**config.mk**
```make
export PLATFORM = asap7
export DESIGN_NAME = vector_detector_stream_flat
export DESIGN_NICKNAME = d
export VERILOG_FILES = /design/src/rtl/vector_detector_stream_if.sv /design/src/rtl/vector_detector_stream.sv /design/src/flat_wrapper.sv
export SDC_FILE = /design/constraint.sdc
export NUM_CORES = 1
export LEC_CHECK = 0
export BUFFER_PORTS_ARGS = -buffer_cell BUFx2_ASAP7_75t_R
export CAP_MARGIN = 30
export CORE_ASPECT_RATIO = 0.7
export CORE_UTILIZATION = 57
export CORNER = TC
export DETAILED_ROUTE_END_ITERATION = 8
export GPL_TIMING_DRIVEN = 1
export PLACE_DENSITY = 0.86
export SKIP_LAST_GASP = 1
export SLEW_MARGIN = 20
export SYNTH_ARGS = -nofsm -noshare
export SYNTH_HDL_FRONTEND = slang
export SYNTH_SLANG_ARGS = --single-unit
```
**constraint.sdc**
```tcl
# times in ps, capacitances in fF
create_clock -name clk -period 760 [get_ports clk]
set_input_delay 0 -clock clk [delete_from_list [all_inputs] [get_ports clk]]
set_output_delay 0 -clock clk [all_outputs]
set_load 10 [all_outputs]
```
**src/rtl/vector_detector_stream_if.sv**
```systemverilog
// Stream bundle for the first-set-bit vector detector: word input side
// and frame-result output side, each with a valid/ready handshake.
interface vector_detector_stream_if #(
   parameter int DATA_W    = 32,
   parameter int MAX_WORDS = 4
);
   localparam int POS_W = $clog2(MAX_WORDS * DATA_W);
   localparam int CNT_W = $clog2(MAX_WORDS) + 1;

   logic              mode_msb;
   logic              in_valid;
   logic              in_ready;
   logic [DATA_W-1:0] in_data;
   logic              in_last;
   logic              out_valid;
   logic              out_ready;
   logic              out_found;
   logic [POS_W-1:0]  out_pos;
   logic [CNT_W-1:0]  out_words;
   logic              out_trunc;

   modport master (
      output mode_msb, in_valid, in_data, in_last, out_ready,
      input  in_ready, out_valid, out_found, out_pos, out_words, out_trunc
   );

   modport slave (
      input  mode_msb, in_valid, in_data, in_last, out_ready,
      output in_ready, out_valid, out_found, out_pos, out_words, out_trunc
   );
endinterface

```
**src/rtl/vector_detector_stream.sv**
```systemverilog
// Finds the first set bit of a multi-word frame (MSB- or LSB-first per word)
// and reports its global position, word count and truncation flag.
//
// state | meaning
// IDLE  | no frame open, waiting for the first word
// SCAN  | frame open, accumulating words
// HOLD  | result presented, input held off until taken
module vector_detector_stream #(
   parameter int DATA_W    = 32,
   parameter int MAX_WORDS = 4
) (
   input logic                     clk,
   input logic                     rst,
   vector_detector_stream_if.slave bus
);
   localparam int POS_W = $clog2(MAX_WORDS * DATA_W);
   localparam int CNT_W = $clog2(MAX_WORDS) + 1;
   localparam int IDX_W = $clog2(MAX_WORDS);
   localparam int BIT_W = $clog2(DATA_W);

   typedef enum logic [1:0] {
      IDLE = 2'd0,
      SCAN = 2'd1,
      HOLD = 2'd2
   } state_t;

   function automatic logic [BIT_W-1:0] msb_idx(input logic [DATA_W-1:0] d);
      logic [BIT_W-1:0] r;
      r = '0;
      for (int i = 0; i < DATA_W; i++)
         if (d[i]) r = BIT_W'(i);
      return r;
   endfunction

   function automatic logic [BIT_W-1:0] lsb_idx(input logic [DATA_W-1:0] d);
      logic [BIT_W-1:0] r;
      r = '0;
      for (int i = DATA_W - 1; i >= 0; i--)
         if (d[i]) r = BIT_W'(i);
      return r;
   endfunction

   state_t           state;
   logic [1:0]       rst_sync;
   logic             rst_int;
   logic             in_ready_q;
   logic             out_valid_q;
   logic             mode_q;
   logic             found_q;
   logic             trunc_q;
   logic [POS_W-1:0] pos_q;
   logic [CNT_W-1:0] word_cnt;

   logic             accept;
   logic             mode_eff;
   logic             found_prev;
   logic             hit;
   logic             at_max;
   logic [IDX_W-1:0] k_idx;
   logic [CNT_W-1:0] cnt_next;
   logic [BIT_W-1:0] bit_idx;

   // Reset asserts immediately, releases only after two clean clock edges.
   always_ff @(posedge clk or negedge rst) begin
      if (!rst) rst_sync <= 2'b00;
      else      rst_sync <= {rst_sync[0], 1'b1};
   end
   assign rst_int = rst_sync[1];

   assign accept     = bus.in_valid && in_ready_q;
   assign mode_eff   = (state == IDLE) ? bus.mode_msb : mode_q;
   assign k_idx      = (state == IDLE) ? '0 : word_cnt[IDX_W-1:0];
   assign cnt_next   = (state == IDLE) ? CNT_W'(1) : word_cnt + CNT_W'(1);
   assign found_prev = (state != IDLE) && found_q;
   assign hit        = |bus.in_data;
   assign bit_idx    = mode_eff ? msb_idx(bus.in_data) : lsb_idx(bus.in_data);
   assign at_max     = (cnt_next == CNT_W'(MAX_WORDS));

   always_ff @(posedge clk or negedge rst_int) begin
      if (!rst_int) begin
         state       <= IDLE;
         in_ready_q  <= 1'b1;
         out_valid_q <= 1'b0;
         mode_q      <= 1'b0;
         found_q     <= 1'b0;
         trunc_q     <= 1'b0;
         pos_q       <= '0;
         word_cnt    <= '0;
      end else begin
         case (state)
            IDLE, SCAN: begin
               if (accept) begin
                  mode_q   <= mode_eff;
                  word_cnt <= cnt_next;
                  trunc_q  <= !bus.in_last && at_max;
                  // Only the first hitting word fixes the position; a new frame clears it.
                  if (!found_prev && hit) begin
                     found_q <= 1'b1;
                     pos_q   <= {k_idx, bit_idx};
                  end else if (state == IDLE) begin
                     found_q <= 1'b0;
                     pos_q   <= '0;
                  end
                  if (bus.in_last || at_max) begin
                     state       <= HOLD;
                     in_ready_q  <= 1'b0;
                     out_valid_q <= 1'b1;
                  end else begin
                     state <= SCAN;
                  end
               end
            end
            HOLD: begin
               if (bus.out_ready) begin
                  state       <= IDLE;
                  in_ready_q  <= 1'b1;
                  out_valid_q <= 1'b0;
               end
            end
            default: state <= IDLE;
         endcase
      end
   end

   assign bus.in_ready  = in_ready_q;
   assign bus.out_valid = out_valid_q;
   assign bus.out_found = found_q;
   assign bus.out_pos   = pos_q;
   assign bus.out_words = word_cnt;
   assign bus.out_trunc = trunc_q;
endmodule

```
**src/flat_wrapper.sv**
```systemverilog
// flat-port wrapper written by rule: the top's interface ports become plain ports
module vector_detector_stream_flat 
#(
   parameter int DATA_W    = 32,
   parameter int MAX_WORDS = 4
)
  (clk, rst, bus_mode_msb, bus_in_valid, bus_in_data, bus_in_last, bus_out_ready, bus_in_ready, bus_out_valid, bus_out_found, bus_out_pos, bus_out_words, bus_out_trunc);
  vector_detector_stream_if #(.DATA_W(DATA_W), .MAX_WORDS(MAX_WORDS)) bus_i ();
  input logic clk;
  input logic rst;
  input wire logic [$bits(bus_i.mode_msb)-1:0] bus_mode_msb;
  input wire logic [$bits(bus_i.in_valid)-1:0] bus_in_valid;
  input wire logic [$bits(bus_i.in_data)-1:0] bus_in_data;
  input wire logic [$bits(bus_i.in_last)-1:0] bus_in_last;
  input wire logic [$bits(bus_i.out_ready)-1:0] bus_out_ready;
  output wire logic [$bits(bus_i.in_ready)-1:0] bus_in_ready;
  output wire logic [$bits(bus_i.out_valid)-1:0] bus_out_valid;
  output wire logic [$bits(bus_i.out_found)-1:0] bus_out_found;
  output wire logic [$bits(bus_i.out_pos)-1:0] bus_out_pos;
  output wire logic [$bits(bus_i.out_words)-1:0] bus_out_words;
  output wire logic [$bits(bus_i.out_trunc)-1:0] bus_out_trunc;
  assign bus_i.mode_msb = bus_mode_msb;
  assign bus_i.in_valid = bus_in_valid;
  assign bus_i.in_data = bus_in_data;
  assign bus_i.in_last = bus_in_last;
  assign bus_i.out_ready = bus_out_ready;
  assign bus_in_ready = bus_i.in_ready;
  assign bus_out_valid = bus_i.out_valid;
  assign bus_out_found = bus_i.out_found;
  assign bus_out_pos = bus_i.out_pos;
  assign bus_out_words = bus_i.out_words;
  assign bus_out_trunc = bus_i.out_trunc;
  vector_detector_stream #(.DATA_W(DATA_W), .MAX_WORDS(MAX_WORDS)) u_core (.clk(clk), .rst(rst), .bus(bus_i));
endmodule
```
==> results of run 1 <==
## path summary, 6_finish.rpt
path,start,to,slack (ps),depth (start not counted)
max,u_core.state[1],u_core.bus.out_pos[1],454,7
min,bus_mode_msb,u_core.bus.out_pos[3],2,4
max reg2reg,u_core.state[1],u_core.bus.out_pos[1],454,7
min reg2reg,u_core.rst_sync[0],u_core.rst_sync[1],48,1
max in group asynchronous,u_core.rst_sync[1],u_core.bus.in_ready,624,1
min in group asynchronous,rst,u_core.rst_sync[1],17,6
## per-stage QoR
step	power, W	util
after floorplan	0.000142	-
after CTS	0.000179	0.773
after global routing	0.000186	0.775
final	0.000180	0.775
after detailed placement	0.000164	0.745
after global placement	0.000163	0.745
## flip-flops by register name (all words and copies together) (netlist names)
name and count:
u_core.bus.out_pos 7, u_core.bus.out_words 3, u_core.state 2, u_core.mode_q 1, u_core.rst_sync 2, u_core.bus.out_trunc 1, u_core.bus.out_found 1, u_core.bus.out_valid 1
u_core.bus.in_ready 1
## routing by layer
layer | vias to the layer above | global-route usage | routed length, µm
M1 | 854 | - | -
M2 | 1062 | 0.235 | 193
M3 | 168 | 0.173 | 209
M4 | 32 | 0.0381 | 68
M5 | 0 | 0.0354 | 32
M6 | 0 | 0 | 0
M7 | - | 0 | 0
## cells in the mapped netlist (4+ instances only)
master and instances:
OR2x2 12, AND3x1 5, OAI21x1 5, OA21x2 11, AO21x1 38, OR3x1 11
OA211x2 4, NAND2x1 6, DFFASRHQNx1 19, AOI21x1 7, AO221x1 4, INVx1 44
OR3x2 4, NOR2x1 15
## cell type report
cell class	count	area, µm²	area share
multi-input cells	141	14.1	0.467
inverters	46	2.07	0.0684
tie cells	20	0.875	0.0289
clock buffers	4	0.292	0.00963
flip-flops and latches	19	7.20	0.238
repair buffers	63	4.59	0.152
well taps	38	1.11	0.0366
## what timing repair did
item | 4_1_cts | 5_1_grt
hold endpoints to repair | 8 | 1
setup buffers | 0 | 0
hold buffers | 11 | 1
## power groups by stage
stage / Clock (W) / Combinational [W] / Sequential (W)
2_1_floorplan: 0 / 0.0000907 / 0.0000510
3_3_place_gp: 0 / 0.000111 / 0.0000517
3_5_place_dp: 0 / 0.000112 / 0.0000520
4_1_cts: 0.0000138 / 0.000114 / 0.0000511
5_1_grt: 0.0000149 / 0.000119 / 0.0000519
6_report: 0.0000137 / 0.000115 / 0.0000512
## kinds of logic after synthesis
kind of cell | Yosys count | synth area share
and+or+nand+nor | 64 | 0.264
buffers and inverters | 46 | 0.0883
AOI/OAI and AO/OA | 77 | 0.339
DFF | 19 | 0.307
other | 1 | 0.00187
## critical path, delay by kind of cell (launching register included)
family                 cells  cell delay [ps]
AO/OA/AOI/OAI              3              102
flip-flops                 1               85
AND/OR/NAND/NOR            2               84
buffers and inverters      2               28
==> parameters.txt, run 1 <==
Parameter                              Value

Outcome
  Outcome ... finished, final reports clean

Place
  Cell area after placement ... 29.1 µm²
  GP Congestion ... ~0.55
  Total half-perimeter wirelength after legalization and detailed placement ... between 400 and 500 µm
  Count of port buffers added during placement ... roughly 50
  Total instance count after detailed placement ... between 300 and 400
  Worst setup slack after placement ... ~460 ps

Yosys
  Leading post-synthesis cells by cell area ... DFFASRHQNx1 (31%), AO21x1 (14%), INVx1 (8.2%)
  Flip-flop and latch count after synthesis ... 19
  Cell area after synthesis ... about 23 µm²
  Yosys warning count ... 1
  Mapped Cells ... 207
  Main flop type after synthesis ... DFFASRHQNx1
  Asr flop ratio synth ... 1.00
  Proportion of netlist area held by the largest area contributor ... 0.307
  Per-instance average area after synthesis ... ~0.11 µm²
  Cell taking the most area after synthesis ... DFFASRHQNx1
  Post-synthesis sequential area ratio ... 0.307
  Number of distinct library cells after synthesis ... 30

Worst setup path
  Max stage delay on crit path ... 85 ps
  Largest fanout of any net on the critical path ... 8
  Class of the most critical setup path ... reg -> reg
  Crit end category ... flip-flop
  Endpoint required time on the critical path ... 801 ps
  Worst path slowest cell ... DFFASRHQNx1
  Crit-path cells ... INVx1 -> OR3x2 -> AO21x2 -> AOI21x1 -> OR2x6 -> INVx4 -> AO32x2
  Endpoint arrival time on the critical path ... between 300 and 400 ps
  Type of origin of the critical path ... flip-flop

Drt
  Drt pass-1 iters ... 4
  Remaining DRCs ... 0
  Remaining number of nets flagged by the antenna check after routing ... 0
  Detailed-route wire length ... about 500 µm
  Post-DR wirelength/cell ... roughly 1.5 µm
  Vias per Instance ... 6.39
  Overall via count from detail_route ... about 2.1k
  Iteration-0 DRC Markers ... 31

STA
  Worst Slack Setup Final ... approximately 450 ps
  Worst clock skew ... 4.52 ps
  Final critical delay including setup and external delays ... ~300 ps
  Hold Worst Slack ... slightly below 2 ps
  Final number of max-transition violations ... 0
  Unrepaired setup endpoints after global routing ... no
  Final setup TNS ... 0 ps
  Highest clock rate ... 3270 MHz
  Number of failing setup endpoints in the final timing report ... 0
  Number of hold violations in the final report ... 0
  Least-Margin Pin Slew ... approximately 140 ps
  Max_slew headroom ... 0.562
  Final Cycle Share ... 0.403

Finish
  Share of post-route cells with drive strength above 1 ... 0.386
  Fill cell count ... approximately 220
  Area of all placed cells without fillers ... around 30 µm²
  NumNets Final ... roughly 330
  Diode insertion count for antenna repair ... 0
  Leading cell types in the layout, fill and taps excluded ... BUFx2 (67), INVx1 (44), AO21x1 (38)
  Most frequent standard cell in the layout excluding fill and tap cells ... BUFx2
  Final cell count without fillers ... 331
  Area Overhead vs Synth ... 29.1%

Die
  Die X ... around 9.7 µm
  Io pins ... 52
  Die ar. ... 71.2 µm²
  Core box area ... slightly below 40 µm²
  Number of standard-cell rows in the floorplan ... 19
  Initial Util ... 0.600
  Height of the die ... 7.37 µm

CTS
  Number of instances resized during post-cts repair ... 0
  Root buffer selected by CTS ... BUFx2
  TritonCTS clock tree ... done
  Skew-Pair Late Insertion Delay ... 45 ps
  Maximum count of clock buffers along a single path ... 2
  CTS Buf Count ... 3
  CTS sink cnt ... 19
  Clock-pin slew on the worst setup and hold paths ... around 31 ps
  Number of levels in the clock H-tree ... 1

Pwr
  Switching part of the total power ... 0.500
  Proportion of power drawn by the clock network ... 0.076
  Combinational power share ... 0.639
  Share of power burned in registers ... 0.285
  Pint ... 0.0000898 W
  Pwr dens ... 5940 nW/µm²
  Net switching power figure ... between 0.00008 and 0.00009 W
  Static Leak ... between 20 and 25 nW
  IR drop worst, VDD ... 2.48 mV

Global route
  Largest net degree at the start of global routing ... 18
  Total congestion overflow after global routing ... 0
  Via count of the first global-routing pass ... between 2k and 2.5k
  First-pass GRT wire length ... between 800 and 900 µm
  Overall track demand over capacity in global routing ... 0.0978

Worst hold path
  Class of the tightest hold or removal check ... in -> reg

Run
  Max-cap violation count ... 0
No activity file was read; power rests on OpenSTA's default activity.
==> inputs of run 2 (changes only) <==
CORE_UTILIZATION = 53   (was 57)
PLACE_DENSITY = 0.81   (was 0.86)
clock period = 289 ps   (was 760 ps; I/O delays follow)
==> run 2 against run 1 <==
Net effect:
- cell count rose by 1.8%
- fmax rose by 9.9%
- utilization fell by 5.2 points
- setup slack got worse by 440 ps
==> parameters.txt, run 2 (same netlist as run 1, synthesis figures left out) <==
Parameter                              Value

Place
  Worst setup slack after placement ... 26.3 ps (-437 ps)
  Count of port buffers added during placement ... 51 (unchanged)
  GP Congestion ... 0.560 (+1.8%)
  Total half-perimeter wirelength after legalization and detailed placement ... 425 µm (+3.0%)

Global route
  Total congestion overflow after global routing ... 0 (unchanged)
  Overall track demand over capacity in global routing ... 0.0820 (-0.0157)
  Largest net degree at the start of global routing ... 18 (unchanged)
  Via count of the first global-routing pass ... 1987 (-2.5%)
  First-pass GRT wire length ... 826 µm (-4.5%)

Worst setup path
  Endpoint arrival time on the critical path ... 308 ps (-39 ps)
  Endpoint required time on the critical path ... 318 ps (-482 ps)
  Class of the most critical setup path ... reg -> reg
  Kind of cell adding the most delay to the critical path ... compound AO/OA/AOI/OAI gates
  Type of origin of the critical path ... flip-flop
  Crit end category ... flip-flop
  Buffering stage count on the worst path with inverters included ... 2 (unchanged)
  Crit-path cells ... NAND2x2 -> BUFx3 -> OA21x2 -> AO21x1 -> OA33x2 -> BUFx2 -> AOI21x1
  Max stage delay on crit path ... 85 ps (about the same)
  Worst path slowest cell ... DFFASRHQNx1
  Largest fanout of any net on the critical path ... 7 (-1)

Die
  Io pins ... 52 (unchanged)
  Die ar. ... 75.3 µm² (+5.7%)
  Die X ... 9.95 µm (+2.9%)
  Initial Util ... 0.551 (-0.0495)
  Number of standard-cell rows in the floorplan ... 20 (+1)
  Height of the die ... 7.56 µm (+2.7%)
  Core box area ... 42.6 µm² (+9.0%)

STA
  Max_slew headroom ... 0.550 (-0.0121)
  Final number of max-transition violations ... 0 (unchanged)
  Worst clock skew ... 4.72 ps (+0.194 ps)
  Number of failing setup endpoints in the final timing report ... 0 (unchanged)
  Least-Margin Pin Slew ... 144 ps (+3.89 ps)
  Final critical delay including setup and external delays ... 279 ps (-27.4 ps)
  Highest clock rate ... 3590 MHz (+9.9%)
  Final Cycle Share ... 0.964 (+0.561)
  Unrepaired setup endpoints after global routing ... no
  Worst Slack Setup Final ... 10.5 ps (-444 ps)
  Number of hold violations in the final report ... 0 (unchanged)
  Final setup TNS ... 0 ps (unchanged)

Drt
  Routed wl M4 ... 76 µm (+12%)
  Remaining DRCs ... 0 (unchanged)
  Drt pass-1 iters ... 4 (unchanged)
  M2 layer wirelength in the final routing ... 194 µm (+0.52%)
  Remaining number of nets flagged by the antenna check after routing ... 0 (unchanged)
  Iteration-0 DRC Markers ... 64 (+110%)
  Post-DR wirelength/cell ... 1.47 µm (-3.1%)
  M3 layer wire length in the routed design ... 202 µm (-3.3%)
  Overall via count from detail_route ... 2183 (+3.2%)
  Detailed-route wire length ... 497 µm (-1.4%)
  Vias per Instance ... 6.48 (+1.3%)

Finish
  Most frequent standard cell in the layout excluding fill and tap cells ... BUFx2
  Area used by multi-input combinational logic ... 14.1 µm² (unchanged)
  Area Overhead vs Synth ... 31.3%
  NumNets Final ... 336 (+1.2%)
  Share of post-route cells with drive strength above 1 ... 0.394 (+0.00827)
  Sequential cell area ... 7.20 µm² (unchanged)
  Fill cell count ... 263 (+18%)
  Diode insertion count for antenna repair ... 0 (unchanged)
  Max FFs per register ... 7 (unchanged)
  Core Util, Final ... 0.723 (-0.0516)
  Leading cell types in the layout, fill and taps excluded ... BUFx2 (67), INVx1 (44), AO21x1 (38)

Pwr
  Net switching power figure ... 0.000239 W (+170%)
  Static Leak ... 22.5 nW (+3.3%)
  Pint ... 0.000254 W (+180%)
  Total Power Consumption ... 0.000493 W (+170%)
  Pwr dens ... 16000 nW/µm² (+170%)
  IR drop worst, VDD ... 8.09 mV (+230%)
  Combinational power share ... 0.628 (-0.011)
  Share of power burned in registers ... 0.273 (-0.012)
  Switching part of the total power ... 0.485 (-0.0148)
  Proportion of power drawn by the clock network ... 0.099 (+0.023)

CTS
  Clock-pin slew on the worst setup and hold paths ... 33 ps (+2 ps)
  TritonCTS clock tree ... done
  Root buffer selected by CTS ... BUFx2
  Number of levels in the clock H-tree ... 1 (unchanged)
  Skew-Pair Late Insertion Delay ... 46 ps (about the same)
  CTS Buf Count ... 3 (unchanged)
  CTS sink cnt ... 19 (unchanged)
  Maximum count of clock buffers along a single path ... 2 (unchanged)

Outcome
  Outcome ... finished, final reports clean

Worst hold path
  Class of the tightest hold or removal check ... in -> reg

Run
  Max-cap violation count ... 0 (unchanged)
run 2: stage by stage:
step,std cells,hold slack [ps],cell area [µm²]
floorplan,226,-21.2,24.3
global placement,320,-7.53,29.4
detailed placement,320,-7.47,29.4
CTS,336,0.579,30.7
global route,337,1.00,30.8
finish,337,1.08,30.8
run 2: power by group through the flow:
stage	logic, W	clock network, W	registers, W
after floorplan	0.000238	0	0.000134
after global placement	0.000300	0	0.000137
after detailed placement	0.000303	0	0.000137
after CTS	0.000309	0.0000494	0.000135
after global routing	0.000321	0.0000515	0.000137
final	0.000310	0.0000487	0.000135
run 2: path summary, 6_finish.rpt:
path | start | cells after the start | end | slack (ps)
setup / recovery | u_core.state[1] | 7 | u_core.bus.out_pos[0] | 10
hold / removal | bus_mode_msb | 4 | u_core.bus.out_pos[3] | 1
setup reg to reg | u_core.state[1] | 7 | u_core.bus.out_pos[0] | 10
hold reg to reg | u_core.rst_sync[0] | 1 | u_core.rst_sync[1] | 46
max in group asynchronous | u_core.rst_sync[1] | 1 | u_core.bus.in_ready | 144
min in group asynchronous | rst | 6 | u_core.rst_sync[0] | 13
run 2: worst register-to-register path, stage by stage (launching register included):
cell and delay, ps:
DFFASRHQNx1 85, NAND2x2 18, BUFx3 27, OA21x2 35, AO21x1 27, OA33x2 39
BUFx2 21, AOI21x1 11
run 2: final cells by class:
cell class / instances / share of cell area
clock buffer: 4 / 0.0137
tie: 20 / 0.0284
multi-input combinational: 141 / 0.459
inverter: 46 / 0.0672
tap: 40 / 0.0379
timing repair buffer: 67 / 0.160
sequential: 19 / 0.234
run 2: repair_timing:
item,CTS,global route
setup buffers,0,0
endpoints found under the hold margin,8,1
gates resized for setup,0,0
hold buffers,12,1
run 2: layer usage:
layer | share of wire | up-vias | GRT usage
M1 | - | 862 | -
M2 | 0.39 | 1118 | 0.205
M3 | 0.41 | 172 | 0.142
M4 | 0.15 | 31 | 0.0340
M5 | 0.050 | 0 | 0.0252
M6 | 0 | 0 | 0
M7 | 0 | - | 0
==> inputs of run 3 (changes only) <==
clock period = 320 ps   (was 289 ps; I/O delays follow)
==> run 3 against run 2 <==
Net effect:
- first-iteration DRC count decreased by 36%
- cell count decreased by 0.59%
- clock-buffer cell count unchanged
- die area unchanged
==> parameters.txt, run 3 (same netlist as run 1, synthesis figures left out) <==
Parameter                              Value

Drt
  Remaining DRCs ... 0 (unchanged)
  Overall via count from detail_route ... 2161 (-1.0%)
  Post-DR wirelength/cell ... 1.53 µm (+3.6%)
  Vias per Instance ... 6.45 (-0.42%)
  Iteration-0 DRC Markers ... 41 (-36%)
  Detailed-route wire length ... 512 µm (+3.0%)
  Remaining number of nets flagged by the antenna check after routing ... 0 (unchanged)
  Drt pass-1 iters ... 4 (unchanged)

STA
  Number of hold violations in the final report ... 0 (unchanged)
  Max_slew headroom ... 0.805 (+0.254)
  Highest clock rate ... 3230 MHz (-10%)
  Final Cycle Share ... 0.969 (+0.00481)
  Final critical delay including setup and external delays ... 310 ps (+31.4 ps)
  Number of failing setup endpoints in the final timing report ... 0 (unchanged)
  Unrepaired setup endpoints after global routing ... no
  Final setup TNS ... 0 ps (unchanged)
  Least-Margin Pin Slew ... 62.5 ps (-81.4 ps)
  Final number of max-transition violations ... 0 (unchanged)
  Worst clock skew ... 4.13 ps (-0.591 ps)

Finish
  Most frequent standard cell in the layout excluding fill and tap cells ... BUFx2
  Diode insertion count for antenna repair ... 0 (unchanged)
  Share of post-route cells with drive strength above 1 ... 0.390 (-0.00411)
  Leading cell types in the layout, fill and taps excluded ... BUFx2 (67), INVx1 (44), AO21x1 (38)
  Max FFs per register ... 7 (unchanged)
  Fill cell count ... 261 (-0.76%)
  Area Overhead vs Synth ... 30.6%
  NumNets Final ... 334 (-0.60%)
  Area of all placed cells without fillers ... 30.6 µm² (-0.57%)
  Final cell count without fillers ... 335 (-0.59%)

Global route
  Global routing M3 resource utilization ... 0.155 (+0.0131)
  GR Layer Usage M4 ... 0.0323 (-0.00162)
  Top Usage Layer GRT ... M2
  Overall track demand over capacity in global routing ... 0.0880 (+0.00597)
  Global Route M2 Usage ... 0.217 (+0.0118)
  First-pass GRT wire length ... 872 µm (+5.6%)
  Largest net degree at the start of global routing ... 18 (unchanged)
  Via count of the first global-routing pass ... 2036 (+2.5%)
  Total congestion overflow after global routing ... 0 (unchanged)

Pwr
  Total Power Consumption ... 0.000439 W (-11%)
  Proportion of power drawn by the clock network ... 0.102 (+0.003)
  Combinational power share ... 0.621 (-0.007)
  Pwr dens ... 14300 nW/µm² (-10%)
  Pint ... 0.000224 W (-12%)
  IR drop worst, VDD ... 6.88 mV (-15%)
  Static Leak ... 22.2 nW (-1.4%)
  Net switching power figure ... 0.000215 W (-10%)
  Share of power burned in registers ... 0.277 (+0.004)
  Switching part of the total power ... 0.491 (+0.00536)

Place
  Total instance count after detailed placement ... 318 (-0.63%)
  Total half-perimeter wirelength after legalization and detailed placement ... 427 µm (+0.49%)
  Count of port buffers added during placement ... 51 (unchanged)
  GP Congestion ... 0.560 (unchanged)
  Cell area after placement ... 29.2 µm² (-0.59%)

CTS
  Maximum count of clock buffers along a single path ... 2 (unchanged)
  Number of levels in the clock H-tree ... 1 (unchanged)
  Clock-pin slew on the worst setup and hold paths ... 33 ps (about the same)
  Number of instances resized during post-cts repair ... 0 (unchanged)
  TritonCTS clock tree ... done
  CTS Hold Buffers Added ... 13 (+1)
  CTS Buf Count ... 3 (unchanged)
  Setup Fix Bufs, Post-CTS ... 0 (unchanged)
  Skew-Pair Late Insertion Delay ... 46 ps (about the same)
  CTS sink cnt ... 19 (unchanged)
  Root buffer selected by CTS ... BUFx2

Worst setup path
  Endpoint arrival time on the critical path ... 354 ps (+46 ps)
  Type of origin of the critical path ... flip-flop
  Endpoint required time on the critical path ... 364 ps (+45 ps)
  Class of the most critical setup path ... reg -> reg
  Largest fanout of any net on the critical path ... 8 (+1)
  Crit end category ... flip-flop

Run
  Max-cap violation count ... 0 (unchanged)

Die
  Height of the die ... 7.56 µm (unchanged)
  Number of standard-cell rows in the floorplan ... 20 (unchanged)
  Die X ... 9.95 µm (unchanged)
  Initial Util ... 0.551 (unchanged)
  Core box area ... 42.6 µm² (unchanged)
  Die ar. ... 75.3 µm² (unchanged)
  Io pins ... 52 (unchanged)

Worst hold path
  Class of the tightest hold or removal check ... in -> reg

Outcome
  Outcome ... finished, final reports clean
run 3: cell types whose count changed in the layout (fill, tap and decap cells not counted), sizes merged:
cell | previous run | this run
BUF | 71 | 69
run 3: layer usage:
metal	up-vias	wire (µm)
M1	858	-
M2	1097	197
M3	173	216
M4	33	69
M5	0	29
M6	0	0
M7	-	0
run 3: power by group through the flow:
stage          combinational [W]  clock (W)  sequential (W)
2_1_floorplan           0.000215          0        0.000121
3_3_place_gp            0.000264          0        0.000123
3_5_place_dp            0.000267          0        0.000124
4_1_cts                 0.000273  0.0000446        0.000121
5_1_grt                 0.000283  0.0000462        0.000123
6_report                0.000273  0.0000447        0.000122
run 3: final timing paths:
path                       depth (start not counted)                from               endpoint  slack [ps]
max in group asynchronous                          2  u_core.rst_sync[1]    u_core.bus.in_ready         205
hold reg to reg                                    1  u_core.rst_sync[0]     u_core.rst_sync[1]          49
setup reg to reg                                   7     u_core.state[1]  u_core.bus.out_pos[6]          10
setup / recovery                                   7     u_core.state[1]  u_core.bus.out_pos[6]          10
min in group asynchronous                          6                 rst     u_core.rst_sync[1]          15
hold / removal                                     4         bus_in_last        u_core.state[0]         0.7
run 3: critical path: stages, from the launching register on:
cell         delay [ps]
DFFASRHQNx1          86
INVx1                22
OR3x2                50
AO21x2               37
AOI21x1              32
OR2x6                35
INVx4                 8
AO32x2               35
run 3: cell type report:
| class | instances | area [µm²] | share of cell area |
|---|---|---|---|
| multi-input cells | 141 | 14.1 | 0.461 |
| tie cells | 20 | 0.875 | 0.0286 |
| clock buffers | 4 | 0.423 | 0.0138 |
| repair buffers | 65 | 4.75 | 0.155 |
| flip-flops and latches | 19 | 7.20 | 0.235 |
| inverters | 46 | 2.07 | 0.0676 |
| well taps | 40 | 1.17 | 0.0381 |
run 3: metrics by stage:
step	util	setup WS [ps]	hold slack, ps
floorplan	-	38.3	-21.2
global placement	0.687	29.1	-7.57
detailed placement	0.687	20.6	-7.62
CTS	0.719	14.2	0.428
global route	0.719	4.58	0.840
finish	0.719	10.0	0.748
